[config.mk]
export PLATFORM = ihp-sg13g2
export DESIGN_NAME = spi_byte_shifter_flat
export DESIGN_NICKNAME = d
export VERILOG_FILES = /design/src/rtl/spi_byte_shifter_if.sv /design/src/rtl/spi_byte_shifter.sv /design/src/flat_wrapper.sv
export SDC_FILE = /design/constraint.sdc
export NUM_CORES = 1
export LEC_CHECK = 0
export ABC_AREA = 0
export ABC_CLOCK_PERIOD_IN_PS = 2200
export BUFFER_PORTS_ARGS = -buffer_cell sg13g2_buf_2
export CAP_MARGIN = 10
export CORE_UTILIZATION = 59
export CTS_CLUSTER_SIZE = 8
export DETAILED_ROUTE_END_ITERATION = 12
export PLACE_DENSITY = 0.94
export REMOVE_ABC_BUFFERS = 1
export SYNTH_ARGS = -nofsm -noshare
export SYNTH_HDL_FRONTEND = slang
export SYNTH_SLANG_ARGS = --single-unit
[constraint.sdc]
create_clock -name clk_i -period 2.2 [get_ports clk_i]
set_input_delay 0.44 -clock clk_i [delete_from_list [all_inputs] [get_ports clk_i]]
set_output_delay 0.44 -clock clk_i [all_outputs]
set_load 0.05 [all_outputs]
[src/rtl/spi_byte_shifter_if.sv]
// Signal bundle between the SPI pin front end and its control-unit side.
// The master modport drives pins and control-unit inputs; the slave is the shifter.
interface spi_byte_shifter_if;
  logic       spi_clk;
  logic       spi_mosi;
  logic       chip_select;
  logic       write_shift_reg;
  logic [7:0] tx_data;
  logic       spi_miso;
  logic       byte_read;
  logic [7:0] rx_data;
  logic       chip_select_sync;
  logic       byte_aborted;

  modport master (
    output spi_clk, spi_mosi, chip_select, write_shift_reg, tx_data,
    input  spi_miso, byte_read, rx_data, chip_select_sync, byte_aborted
  );

  modport slave (
    input  spi_clk, spi_mosi, chip_select, write_shift_reg, tx_data,
    output spi_miso, byte_read, rx_data, chip_select_sync, byte_aborted
  );
endinterface

[src/rtl/spi_byte_shifter.sv]
// SPI mode-0 slave bit front end: pin synchronisers, byte assembly on spiClk rises
// and MSB-first serialisation of the loaded transmit byte on spiClk falls.
module spi_byte_shifter #(
  parameter int SYNC_STAGES = 2
) (
  input logic              clk_i,
  input logic              rst_n_i,
  spi_byte_shifter_if.slave bus_io
);

  logic [SYNC_STAGES-1:0] sclk_sync_q, sclk_sync_d;
  logic [SYNC_STAGES-1:0] mosi_sync_q, mosi_sync_d;
  logic [SYNC_STAGES-1:0] cs_sync_q,   cs_sync_d;

  logic       sclk_hist_q;
  logic       rise_q, rise_d;
  logic       fall_q, fall_d;
  logic [2:0] bit_cnt_q, bit_cnt_d;
  // The top received bit is never read back before it lands in rx_data, so only 7 are kept.
  logic [6:0] rx_shift_q, rx_shift_d;
  logic [7:0] tx_shift_q, tx_shift_d;
  logic [7:0] rx_data_q, rx_data_d;
  logic       byte_read_q, byte_read_d;
  logic       aborted_q, aborted_d;

  logic       sclk_s, mosi_s, cs_s;
  logic [7:0] rx_capture;

  for (genvar gi = 0; gi < SYNC_STAGES; gi++) begin : g_sync
    if (gi == 0) begin : g_first
      assign sclk_sync_d[gi] = bus_io.spi_clk;
      assign mosi_sync_d[gi] = bus_io.spi_mosi;
      assign cs_sync_d[gi]   = bus_io.chip_select;
    end else begin : g_next
      assign sclk_sync_d[gi] = sclk_sync_q[gi-1];
      assign mosi_sync_d[gi] = mosi_sync_q[gi-1];
      assign cs_sync_d[gi]   = cs_sync_q[gi-1];
    end
  end

  assign sclk_s     = sclk_sync_q[SYNC_STAGES-1];
  assign mosi_s     = mosi_sync_q[SYNC_STAGES-1];
  assign cs_s       = cs_sync_q[SYNC_STAGES-1];
  assign rx_capture = {rx_shift_q, mosi_s};

  assign rise_d    = sclk_s & ~sclk_hist_q;
  assign fall_d    = ~sclk_s & sclk_hist_q;
  // bit_cnt is forced to 0 while deselected, so non-zero here means CS just rose mid-byte.
  assign aborted_d = cs_s && (bit_cnt_q != 3'd0);

  always_comb begin
    bit_cnt_d   = bit_cnt_q;
    rx_shift_d  = rx_shift_q;
    rx_data_d   = rx_data_q;
    byte_read_d = byte_read_q;
    tx_shift_d  = tx_shift_q;

    if (cs_s) begin
      bit_cnt_d   = 3'd0;
      byte_read_d = 1'b0;
      rx_shift_d  = 7'd0;
    end else if (rise_q) begin
      rx_shift_d = rx_capture[6:0];
      bit_cnt_d  = bit_cnt_q + 3'd1;
      if (bit_cnt_q == 3'd7) begin
        rx_data_d   = rx_capture;
        byte_read_d = 1'b1;
      end else begin
        byte_read_d = 1'b0;
      end
    end

    // A fall right after a completed byte must not eat the freshly loaded MSB.
    if (bus_io.write_shift_reg) begin
      tx_shift_d = bus_io.tx_data;
    end else if (!cs_s && fall_q && (bit_cnt_q != 3'd0)) begin
      tx_shift_d = {tx_shift_q[6:0], 1'b0};
    end
  end

  always_ff @(posedge clk_i or negedge rst_n_i) begin
    if (!rst_n_i) begin
      sclk_sync_q <= '0;
      mosi_sync_q <= '0;
      cs_sync_q   <= '1;
      sclk_hist_q <= 1'b0;
      rise_q      <= 1'b0;
      fall_q      <= 1'b0;
      bit_cnt_q   <= 3'd0;
      rx_shift_q  <= 7'd0;
      tx_shift_q  <= 8'd0;
      rx_data_q   <= 8'd0;
      byte_read_q <= 1'b0;
      aborted_q   <= 1'b0;
    end else begin
      sclk_sync_q <= sclk_sync_d;
      mosi_sync_q <= mosi_sync_d;
      cs_sync_q   <= cs_sync_d;
      sclk_hist_q <= sclk_s;
      rise_q      <= rise_d;
      fall_q      <= fall_d;
      bit_cnt_q   <= bit_cnt_d;
      rx_shift_q  <= rx_shift_d;
      tx_shift_q  <= tx_shift_d;
      rx_data_q   <= rx_data_d;
      byte_read_q <= byte_read_d;
      aborted_q   <= aborted_d;
    end
  end

  assign bus_io.spi_miso         = cs_s ? 1'b0 : tx_shift_q[7];
  assign bus_io.byte_read        = byte_read_q;
  assign bus_io.rx_data          = rx_data_q;
  assign bus_io.chip_select_sync = cs_s;
  assign bus_io.byte_aborted     = aborted_q;

endmodule

[src/flat_wrapper.sv]
// flat-port wrapper written by rule: the top's interface ports become plain ports
module spi_byte_shifter_flat 
#(
  parameter int SYNC_STAGES = 2
)
  (clk_i, rst_n_i, bus_io_spi_clk, bus_io_spi_mosi, bus_io_chip_select, bus_io_write_shift_reg, bus_io_tx_data, bus_io_spi_miso, bus_io_byte_read, bus_io_rx_data, bus_io_chip_select_sync, bus_io_byte_aborted);
  spi_byte_shifter_if bus_io_i ();
  input logic clk_i;
  input logic rst_n_i;
  input wire logic [$bits(bus_io_i.spi_clk)-1:0] bus_io_spi_clk;
  input wire logic [$bits(bus_io_i.spi_mosi)-1:0] bus_io_spi_mosi;
  input wire logic [$bits(bus_io_i.chip_select)-1:0] bus_io_chip_select;
  input wire logic [$bits(bus_io_i.write_shift_reg)-1:0] bus_io_write_shift_reg;
  input wire logic [$bits(bus_io_i.tx_data)-1:0] bus_io_tx_data;
  output wire logic [$bits(bus_io_i.spi_miso)-1:0] bus_io_spi_miso;
  output wire logic [$bits(bus_io_i.byte_read)-1:0] bus_io_byte_read;
  output wire logic [$bits(bus_io_i.rx_data)-1:0] bus_io_rx_data;
  output wire logic [$bits(bus_io_i.chip_select_sync)-1:0] bus_io_chip_select_sync;
  output wire logic [$bits(bus_io_i.byte_aborted)-1:0] bus_io_byte_aborted;
  assign bus_io_i.spi_clk = bus_io_spi_clk;
  assign bus_io_i.spi_mosi = bus_io_spi_mosi;
  assign bus_io_i.chip_select = bus_io_chip_select;
  assign bus_io_i.write_shift_reg = bus_io_write_shift_reg;
  assign bus_io_i.tx_data = bus_io_tx_data;
  assign bus_io_spi_miso = bus_io_i.spi_miso;
  assign bus_io_byte_read = bus_io_i.byte_read;
  assign bus_io_rx_data = bus_io_i.rx_data;
  assign bus_io_chip_select_sync = bus_io_i.chip_select_sync;
  assign bus_io_byte_aborted = bus_io_i.byte_aborted;
  spi_byte_shifter #(.SYNC_STAGES(SYNC_STAGES)) u_core (.clk_i(clk_i), .rst_n_i(rst_n_i), .bus_io(bus_io_i));
endmodule
==> flow_summary.yaml, run 1 <==
timing:
  maxSlewViolCount: 0
  hold_viol: 0
  worstMarginPinSlew_ps: 239
  fin_skew_ps: 4.39
  rsz0062_at_grt: "no"
  fmax_ghz: 0.825
  timing.final.crit_share: 0.551
  fin_ws_ps: 988
  maxSlewHeadroom: 0.905
  fin_tns_setup_ps: 0
  layout_min_cycle_time_ps: 1210
  setup_viol: 0
  drv_fanout: 0
placed_design:
  dpl.hpwl_um: 3090
  port_buffers: 25
  place_congestion: 0.478
  dp_slack_ps: 1060
power_and_ir_drop:
  cellPowerDensity_mw_per_mm2: 394
  vdd_ir_drop_max_mv: 2.97
  leakagePower_nw: 96.2
floorplanning:
  rows: 17
  start_util: 0.634
  dieArea_mm2: 0.0107
  tap_cells: 0
  design.core.area_mm2: 0.00438
  die_width_um: 104
  fp.dieH_um: 104
  num_io_pins: 26
synth:
  synth_warnings: 1
  synthTopCellsByArea: "dfrbpq_1, mux2_1, a21oi_1, and3_1, o21ai_1"
  synth_common_cells: "dfrbpq_1, a21oi_1, nand2_1"
  synth_top_area_frac: 0.653
  synth_compound_area_frac: 0.103
  synth_cell_types: 19
  syn_inst: 131
  synthMuxAreaShare: 0.0523
  synth_most_common_cell: "dfrbpq_1"
  ys_ff_latch: 37
  synth_flop_cell: "dfrbpq_1"
  synth_comb_area_leader: "simple AND/OR/NAND/NOR gates"
  synth_area_mm2: 0.00278
  synthXorXnorAreaFrac: 0.0157
  ys_seq_area_frac: 0.653
  synth-simple-area-share: 0.129
  avgSynthCellArea_um2: 21.2
  synth_top_cell_by_area: "dfrbpq_1"
route:
  drtIter0Drc: 68
  drt-vias-per-instance: 6.20
  antenna_left: 0
  drt-total-wl_um: 4200
  drt_pass1_iterations: 4
  drc: 0
  routed-via-count: 1079
  routedWlPerCell_um: 24.2
cts:
  insertion_delay_ps: 230
  cts_buffer_depth: 2
  clk_pin_slew_worst_paths_ps: 60
  tritoncts: "built"
  h-tree-depth: 3
  cts_resized: 0
  numCtsBuffers: 9
  holdBufCountCts: 0
  postCtsSetupBuffers: 0
  cts-root-buf: "buf_2"
  cts.sinks: 37
min_path:
  min_from: "u_core.mosi_sync_q[0]"
  min_path_type: "reg -> reg"
global_routing:
  grt_pass1_vias: 1048
  antenna_found_initial: 0
  grt_pass1_wl_um: 6760
  grt_overflow: 0
  grtUsageTotal: 0.0586
  grt_max_degree: 9
worst_setup_path:
  end_kind: "output pin"
  worst_path_dominant_cell_family: "buffers and inverters"
  r2r-start: "u_core.rise_q"
  arrival_ps: 770
  crit_type: "reg -> out"
  worstPathMaxFanout: 6
  path_buf_inv: 2
  startpoint: "u_core.cs_sync_q[1]"
  cp.required_ps: 1760
  crit_chain: "inv_1, buf_2"
  slowest_delay_ps: 250
  cp-start-kind: "flop"
  cp_slowest_cell: "dfrbpq_1"
cells_and_area:
  synthToLayoutAreaGrowth_pct: 12.1
  final_nets: 187
  layout-drive-gt1-share: 0.201
  fill_cells: 197
  antenna_cells: 0
run:
  cap_viol_max_count: 0
outcome:
  status: "complete, no violations"
[power by group]
part	internal, mW	switching, mW
clock	0.0847	0.140
combinational	0.0259	0.0396
sequential	0.923	0.0116
total	1.03	0.191
[sequential cells by signal, indices dropped and copies added (netlist names)]
register,flops
u_core.bus_io.rx_data,8
u_core.tx_shift_q,8
u_core.rx_shift_q,7
u_core.bit_cnt_q,3
u_core.cs_sync_q,2
u_core.mosi_sync_q,2
u_core.sclk_sync_q,2
u_core.bus_io.byte_aborted,1
u_core.bus_io.byte_read,1
u_core.fall_q,1
u_core.rise_q,1
u_core.sclk_hist_q,1
[kinds of logic (layout without fill, tap and decap cells)]
| logic type | count (synthesis) | after routing |
|---|---|---|
| buffers and inverters | 16 | 59 |
| multiplexers | 8 | 8 |
| AO/OA/AOI/OAI | 30 | 30 |
| AND/OR/NAND/NOR | 37 | 37 |
| XOR/XNOR | 3 | 3 |
| flip-flops | 37 | 37 |
[per-stage QoR]
step	util	std cells	power [mW]	area [um2]	hold slack [ps]
3_5_place_dp	0.688	162	1.01	3010	187
3_3_place_gp	0.688	162	1.01	3010	185
2_1_floorplan	-	124	0.979	2690	184
6_report	0.710	174	1.22	3110	203
5_1_grt	0.710	174	1.26	3110	211
4_1_cts	0.710	174	1.23	3110	203
[final cells by class]
class | instances | area [um2] | area share
repair buffers | 38 | 321 | 0.103
flip-flops and latches | 37 | 1810 | 0.583
clock inverters | 3 | 16.3 | 0.00525
clock buffers | 9 | 81.6 | 0.0262
multi-input cells | 78 | 831 | 0.267
inverters | 9 | 49.0 | 0.0157
[path summary, 6_finish.rpt]
kind,end,slack [ps],depth (start not counted)
worst max-delay path,bus_io_chip_select_sync,990,2
worst min-delay path,u_core.mosi_sync_q[1],200,0
worst max register to register,u_core.bus_io.rx_data[2],1080,4
worst min register to register,u_core.mosi_sync_q[1],200,0
max in group asynchronous,u_core.bus_io.rx_data[6],1300,3
min in group asynchronous,u_core.bus_io.rx_data[1],390,1
[cell usage in the layout, fill, tap and decap left out]
cell type and n:
nor3_2 1, nor2b_1 2, xor2_1 1, and3_1 9
nand2b_1 8, o21ai_1 9, inv_1 12, xnor2_1 2
nand2_1 10, mux2_1 8, nor2_1 4, a21oi_1 14
dfrbpq_1 37, buf_2 34, a22oi_1 7, or3_1 1
and2_1 1, nand3b_1 1, buf_1 13
[routing by layer]
layer   global-route usage  wire length (um)  up-vias
Metal2               0.162              2410      491
Metal5                   0                 0        -
Metal4                   0               129        0
Metal3              0.0828              1670       32
Metal1                   -                 -      556
(Power assumes the default switching activity.)
==> inputs of run 2 (changes only) <==
ABC_CLOCK_PERIOD_IN_PS = 1200   (was 2200)
CORE_UTILIZATION = 55   (was 59)
PLACE_DENSITY = 0.89   (was 0.94)
clock period = 1.2 ns   (was 2.2 ns; I/O delays follow)
==> flow_summary.yaml, run 2 (synthesis results as in run 1) <==
outcome:
  status: "complete, no violations"
worst_setup_path:
  worstRegToRegCells: 4
  reg2reg_to: "u_core.bus_io.rx_data[2]"
  crit_top_cell: "and3_1"
  reg2reg_slack_ps: 180
  worstPathMaxFanout: 8
  cp.required_ps: 1300
  r2r-start: "u_core.bit_cnt_q[0]"
  crit_chain: "and3_1, and3_1, buf_2, mux2_1"
  end_kind: "flop"
  arrival_ps: 1120
  cp_slowest_cell: "dfrbpq_1"
  slowest_delay_ps: 240
  crit_type: "reg -> reg"
  worst_path_dominant_cell_family: "simple AND/OR/NAND/NOR gates"
  path_buf_inv: 1
  cp-start-kind: "flop"
cts:
  cts_buffer_depth: 2
  cts_resized: 0
  cts-root-buf: "buf_4"
  h-tree-depth: 3
  clk_pin_slew_worst_paths_ps: 40
  tritoncts: "built"
  numCtsBuffers: 9
  insertion_delay_ps: 210
  postCtsSetupBuffers: 0
  cts.sinks: 37
  holdBufCountCts: 0
min_path:
  min_from: "bus_io_spi_clk"
  min_path_type: "in -> reg"
  whs_path_depth: 1
  hold_end: "u_core.sclk_sync_q[0]"
placed_design:
  place_congestion: 0.475
  dpl.hpwl_um: 3220
  port_buffers: 25
  dp_slack_ps: 209
route:
  antenna_left: 0
  drc: 0
  drt_pass1_iterations: 4
  drtIter0Drc: 66
  drt-total-wl_um: 4260
  metal4_wirelength_um: 178
  drt-vias-per-instance: 6.10
  routedWlPerCell_um: 24.4
  routed-via-count: 1068
  wl_metal3_um: 1680
  drt-metal2-wl_um: 2410
global_routing:
  grt_pass1_wl_um: 6840
  antenna_found_initial: 0
  grt_pass1_vias: 1082
  grt_overflow: 0
  grt_max_degree: 9
  grtUsageTotal: 0.0584
floorplanning:
  start_util: 0.578
  dieArea_mm2: 0.0112
  num_io_pins: 26
  rows: 18
  design.core.area_mm2: 0.00480
  fp.dieH_um: 106
  tap_cells: 0
  die_width_um: 106
power_and_ir_drop:
  leakagePower_nw: 125
  vdd_ir_drop_max_mv: 6.28
  clkPwrFrac: 0.230
  cellPowerDensity_mw_per_mm2: 755
  internal-power_mw: 2.03
  p_sw_uw: 364
  seqPwrFrac: 0.718
  switching_share: 0.152
  power_frac_comb: 0.052
timing:
  fin_tns_setup_ps: 0
  drv_fanout: 0
  layout_min_cycle_time_ps: 1020
  maxSlewViolCount: 0
  worstMarginPinSlew_ps: 230
  whs_ps: 111
  fin_ws_ps: 178
  hold_viol: 0
  fmax_ghz: 0.979
  maxSlewHeadroom: 0.908
  setup_viol: 0
  fin_skew_ps: 3.72
  rsz0062_at_grt: "no"
  timing.final.crit_share: 0.852
cells_and_area:
  mostFrequentLayoutCells: "dfrbpq_1, buf_2, a21oi_1, buf_1, inv_1"
  layout_commonest_cell: "dfrbpq_1"
  layout-drive-gt1-share: 0.206
  fin_util: 0.660
  antenna_cells: 0
  synthToLayoutAreaGrowth_pct: 14.2
  fill_cells: 205
  final_nets: 188
run:
  cap_viol_max_count: 0
## run 2: cell count changes in the layout (fill, tap and decap cells not counted), sizes merged
| cell | change |
|---|---|
| buf | +1 |
## run 2: layer usage
layer | share of wire | track usage | vias up
Metal1 | - | - | 563
Metal2 | 0.56 | 0.160 | 472
Metal3 | 0.39 | 0.0834 | 33
Metal4 | 0.042 | 0 | 0
Metal5 | 0 | 0 | -
## run 2: worst max-delay path by stage
stage | startpoint | endpoint | slack [ps] | depth (start not counted)
6_report | u_core.bit_cnt_q[0] | u_core.bus_io.rx_data[2] | 180 | 4
4_1_cts | u_core.cs_sync_q[1] | bus_io_chip_select_sync | 160 | 2
2_1_floorplan | u_core.rise_q | u_core.bus_io.rx_data[0] | 160 | 3
3_5_place_dp | u_core.bit_cnt_q[0] | u_core.bus_io.rx_data[1] | 210 | 4
3_3_place_gp | u_core.bit_cnt_q[0] | u_core.bus_io.rx_data[2] | 270 | 4
5_1_grt | u_core.cs_sync_q[1] | bus_io_chip_select_sync | 100 | 2
## run 2: worst reg2reg max path, delay by kind of cell, from the launching register on
family        cells  stage delay [ps]
mux               1              190
flops             1              240
simple gates      2              320
buf+inv           1              150
## run 2: per-stage QoR
step	power (mW)	std cells	cell area, um2
after floorplan	1.80	124	2690
after global placement	1.85	163	3020
after detailed placement	1.86	163	3020
after CTS	2.41	175	3170
after global routing	2.46	175	3170
final	2.39	175	3170
## run 2: cell type report
type | count | area (um2) | share of cell area
clock inverter | 3 | 16.3 | 0.00515
clock buffer | 9 | 131 | 0.0412
inverter | 9 | 49.0 | 0.0155
multi-input combinational | 78 | 831 | 0.262
sequential | 37 | 1810 | 0.572
timing repair buffer | 39 | 330 | 0.104
## run 2: power by group through the flow
stage	sequential (mW)	combinational [mW]	clock (mW)
3_3_place_gp	1.74	0.115	0
6_report	1.72	0.124	0.550
2_1_floorplan	1.74	0.0556	0
5_1_grt	1.72	0.137	0.603
4_1_cts	1.72	0.124	0.563
3_5_place_dp	1.74	0.122	0
==> inputs of run 3 (changes only) <==
ABC_AREA = 1   (was 0)
BUFFER_PORTS_ARGS = -buffer_cell sg13g2_buf_4   (was -buffer_cell sg13g2_buf_2)
CORE_UTILIZATION = 54   (was 55)
GPL_TIMING_DRIVEN = 0   (was unset)
PLACE_DENSITY = 0.88   (was 0.89)
==> flow_summary.yaml, run 3 <==
outcome:
  status: "complete, no violations"
cts:
  numCtsBuffers: 9
  cts.sinks: 37
  h-tree-depth: 3
  insertion_delay_ps: 220
  tritoncts: "built"
  cts_buffer_depth: 2
  cts-root-buf: "buf_4"
  clk_pin_slew_worst_paths_ps: 40
floorplanning:
  design.core.area_mm2: 0.00480
  tap_cells: 0
  dieArea_mm2: 0.0113
  rows: 18
  fp.dieH_um: 106
  start_util: 0.571
  die_width_um: 106
  num_io_pins: 26
global_routing:
  grt_pass1_vias: 1153
  grt_overflow: 0
  antenna_found_initial: 0
  grt_pass1_wl_um: 7190
  grt_max_degree: 9
  grtUsageTotal: 0.0603
synth:
  ys_ff_latch: 37
  syn_inst: 144
  synthTopCellsByArea: "dfrbpq_1, nand2_1, nand3_1, mux2_1, o21ai_1"
  synth_area_mm2: 0.00274
  ys_seq_area_frac: 0.662
  synth_flop_cell: "dfrbpq_1"
  synth_top_area_frac: 0.662
  synth_cell_types: 17
  synth_top_cell_by_area: "dfrbpq_1"
  synth_common_cells: "nand2_1, dfrbpq_1, nand3_1, inv_1, o21ai_1"
  synth_warnings: 1
  avgSynthCellArea_um2: 19.0
  synth_most_common_cell: "nand2_1"
timing:
  maxSlewHeadroom: 0.900
  maxSlewViolCount: 0
  fmax_ghz: 0.889
  layout_min_cycle_time_ps: 1120
  timing.final.crit_share: 0.937
  fin_ws_ps: 75.2
  hold_viol: 0
  setup_viol: 0
  fin_skew_ps: 4.25
  drv_fanout: 0
  worstMarginPinSlew_ps: 250
worst_setup_path:
  startpoint: "u_core.cs_sync_q[1]"
  crit_path_end: "bus_io_spi_miso"
  reg2reg_to: "u_core.bus_io.rx_data[7]"
  crit_chain: "buf_8, buf_4, nand2_1, inv_1, buf_4"
  cp.depth: 5
  worst_path_dominant_cell_family: "buffers and inverters"
  path_buf_inv: 4
  cp_slowest_cell: "dfrbpq_1"
  arrival_ps: 880
  crit_type: "reg -> out"
  end_kind: "output pin"
  cp.required_ps: 960
  crit_top_cell: "buf_4"
  reg2reg_slack_ps: 150
  cp-start-kind: "flop"
  worstPathMaxFanout: 8
  r2r-start: "u_core.rise_q"
  slowest_delay_ps: 240
  worstRegToRegCells: 7
cells_and_area:
  layout_commonest_cell: "nand2_1"
  layout-drive-gt1-share: 0.236
  mostFrequentLayoutCells: "nand2_1, dfrbpq_1, buf_4, nand3_1, inv_1"
  seq_area_mm2: 0.00181
  fill_cells: 213
  multi_input_area_um2: 822
  antenna_cells: 0
  post-route-cell-area_mm2: 0.00334
  final_nets: 204
  synthToLayoutAreaGrowth_pct: 22.1
min_path:
  min_path_type: "in -> reg"
route:
  routed-via-count: 1107
  drc: 0
  drt-vias-per-instance: 5.80
  drtIter0Drc: 130
  drt_pass1_iterations: 4
  routedWlPerCell_um: 22.0
  antenna_left: 0
  drt-total-wl_um: 4200
placed_design:
  place_congestion: 0.540
  placed_area_mm2: 0.00317
  port_buffers: 25
  dp_slack_ps: 83.2
  dpl.hpwl_um: 3240
power_and_ir_drop:
  vdd_ir_drop_max_mv: 4.03
  leakagePower_nw: 115
  cellPowerDensity_mw_per_mm2: 727
  totalPowerFinal_mw: 2.43
run:
  cap_viol_max_count: 0
## run 3: worst min path at each step
stage                             start               endpoint  slack (ps)  depth (start not counted)
finish                   bus_io_spi_clk  u_core.sclk_sync_q[0]         110                          1
global route             bus_io_spi_clk  u_core.sclk_sync_q[0]          80                          1
CTS                      bus_io_spi_clk  u_core.sclk_sync_q[0]         100                          1
detailed placement  u_core.cs_sync_q[0]    u_core.cs_sync_q[1]         190                          0
global placement    u_core.cs_sync_q[0]    u_core.cs_sync_q[1]         180                          0
floorplan           u_core.cs_sync_q[0]    u_core.cs_sync_q[1]         180                          0
## run 3: area by class of cell
class / count / area share
Clock inverter: 3 / 0.00488
Inverter: 13 / 0.0239
Clock buffer: 9 / 0.0391
Timing Repair Buffer: 38 / 0.144
Sequential cell: 37 / 0.542
Multi-Input combinational cell: 91 / 0.246
## run 3: power breakdown
| group | internal [mW] | switching, mW |
|---|---|---|
| sequential | 1.72 | 0.0214 |
| combinational | 0.0680 | 0.0712 |
| clock | 0.282 | 0.269 |
| total | 2.07 | 0.362 |
## run 3: logic make-up after synthesis
family,count (synthesis),synth area share
AOI/OAI and AO/OA,10,0.0331
DFF,37,0.662
and+or+nand+nor,74,0.221
muxes,7,0.0464
buffers and inverters,16,0.0384
## run 3: timing repair
| action | in CTS | in global routing |
|---|---|---|
| gates resized for setup | 2 | 4 |
| hold endpoints to repair | 0 | 0 |
| endpoints found under the setup margin | 1 | 9 |
| hold buffers | 0 | 0 |
| setup buffers | 0 | 0 |
## run 3: metrics by stage
stage | utilization | cells | hold slack [ps] | setup TNS [ps]
after floorplan | - | 141 | 184 | 0
after global placement | 0.641 | 166 | 185 | 0
after detailed placement | 0.661 | 179 | 187 | 0
after CTS | 0.692 | 191 | 97.4 | 0
after global routing | 0.697 | 191 | 82.1 | -8.44
final | 0.697 | 191 | 108 | 0
## run 3: metal layers
metal	vias up	track usage	wire length, um
Metal5	-	0	1
Metal4	2	0	105
Metal3	25	0.0943	1830
Metal2	490	0.154	2260
Metal1	590	-	-
## run 3: worst reg2reg max path, delay by kind of cell, from the launching register on
kind,cells,stage delay [ps]
buf+inv,3,350
simple gates,4,310
flops,1,280
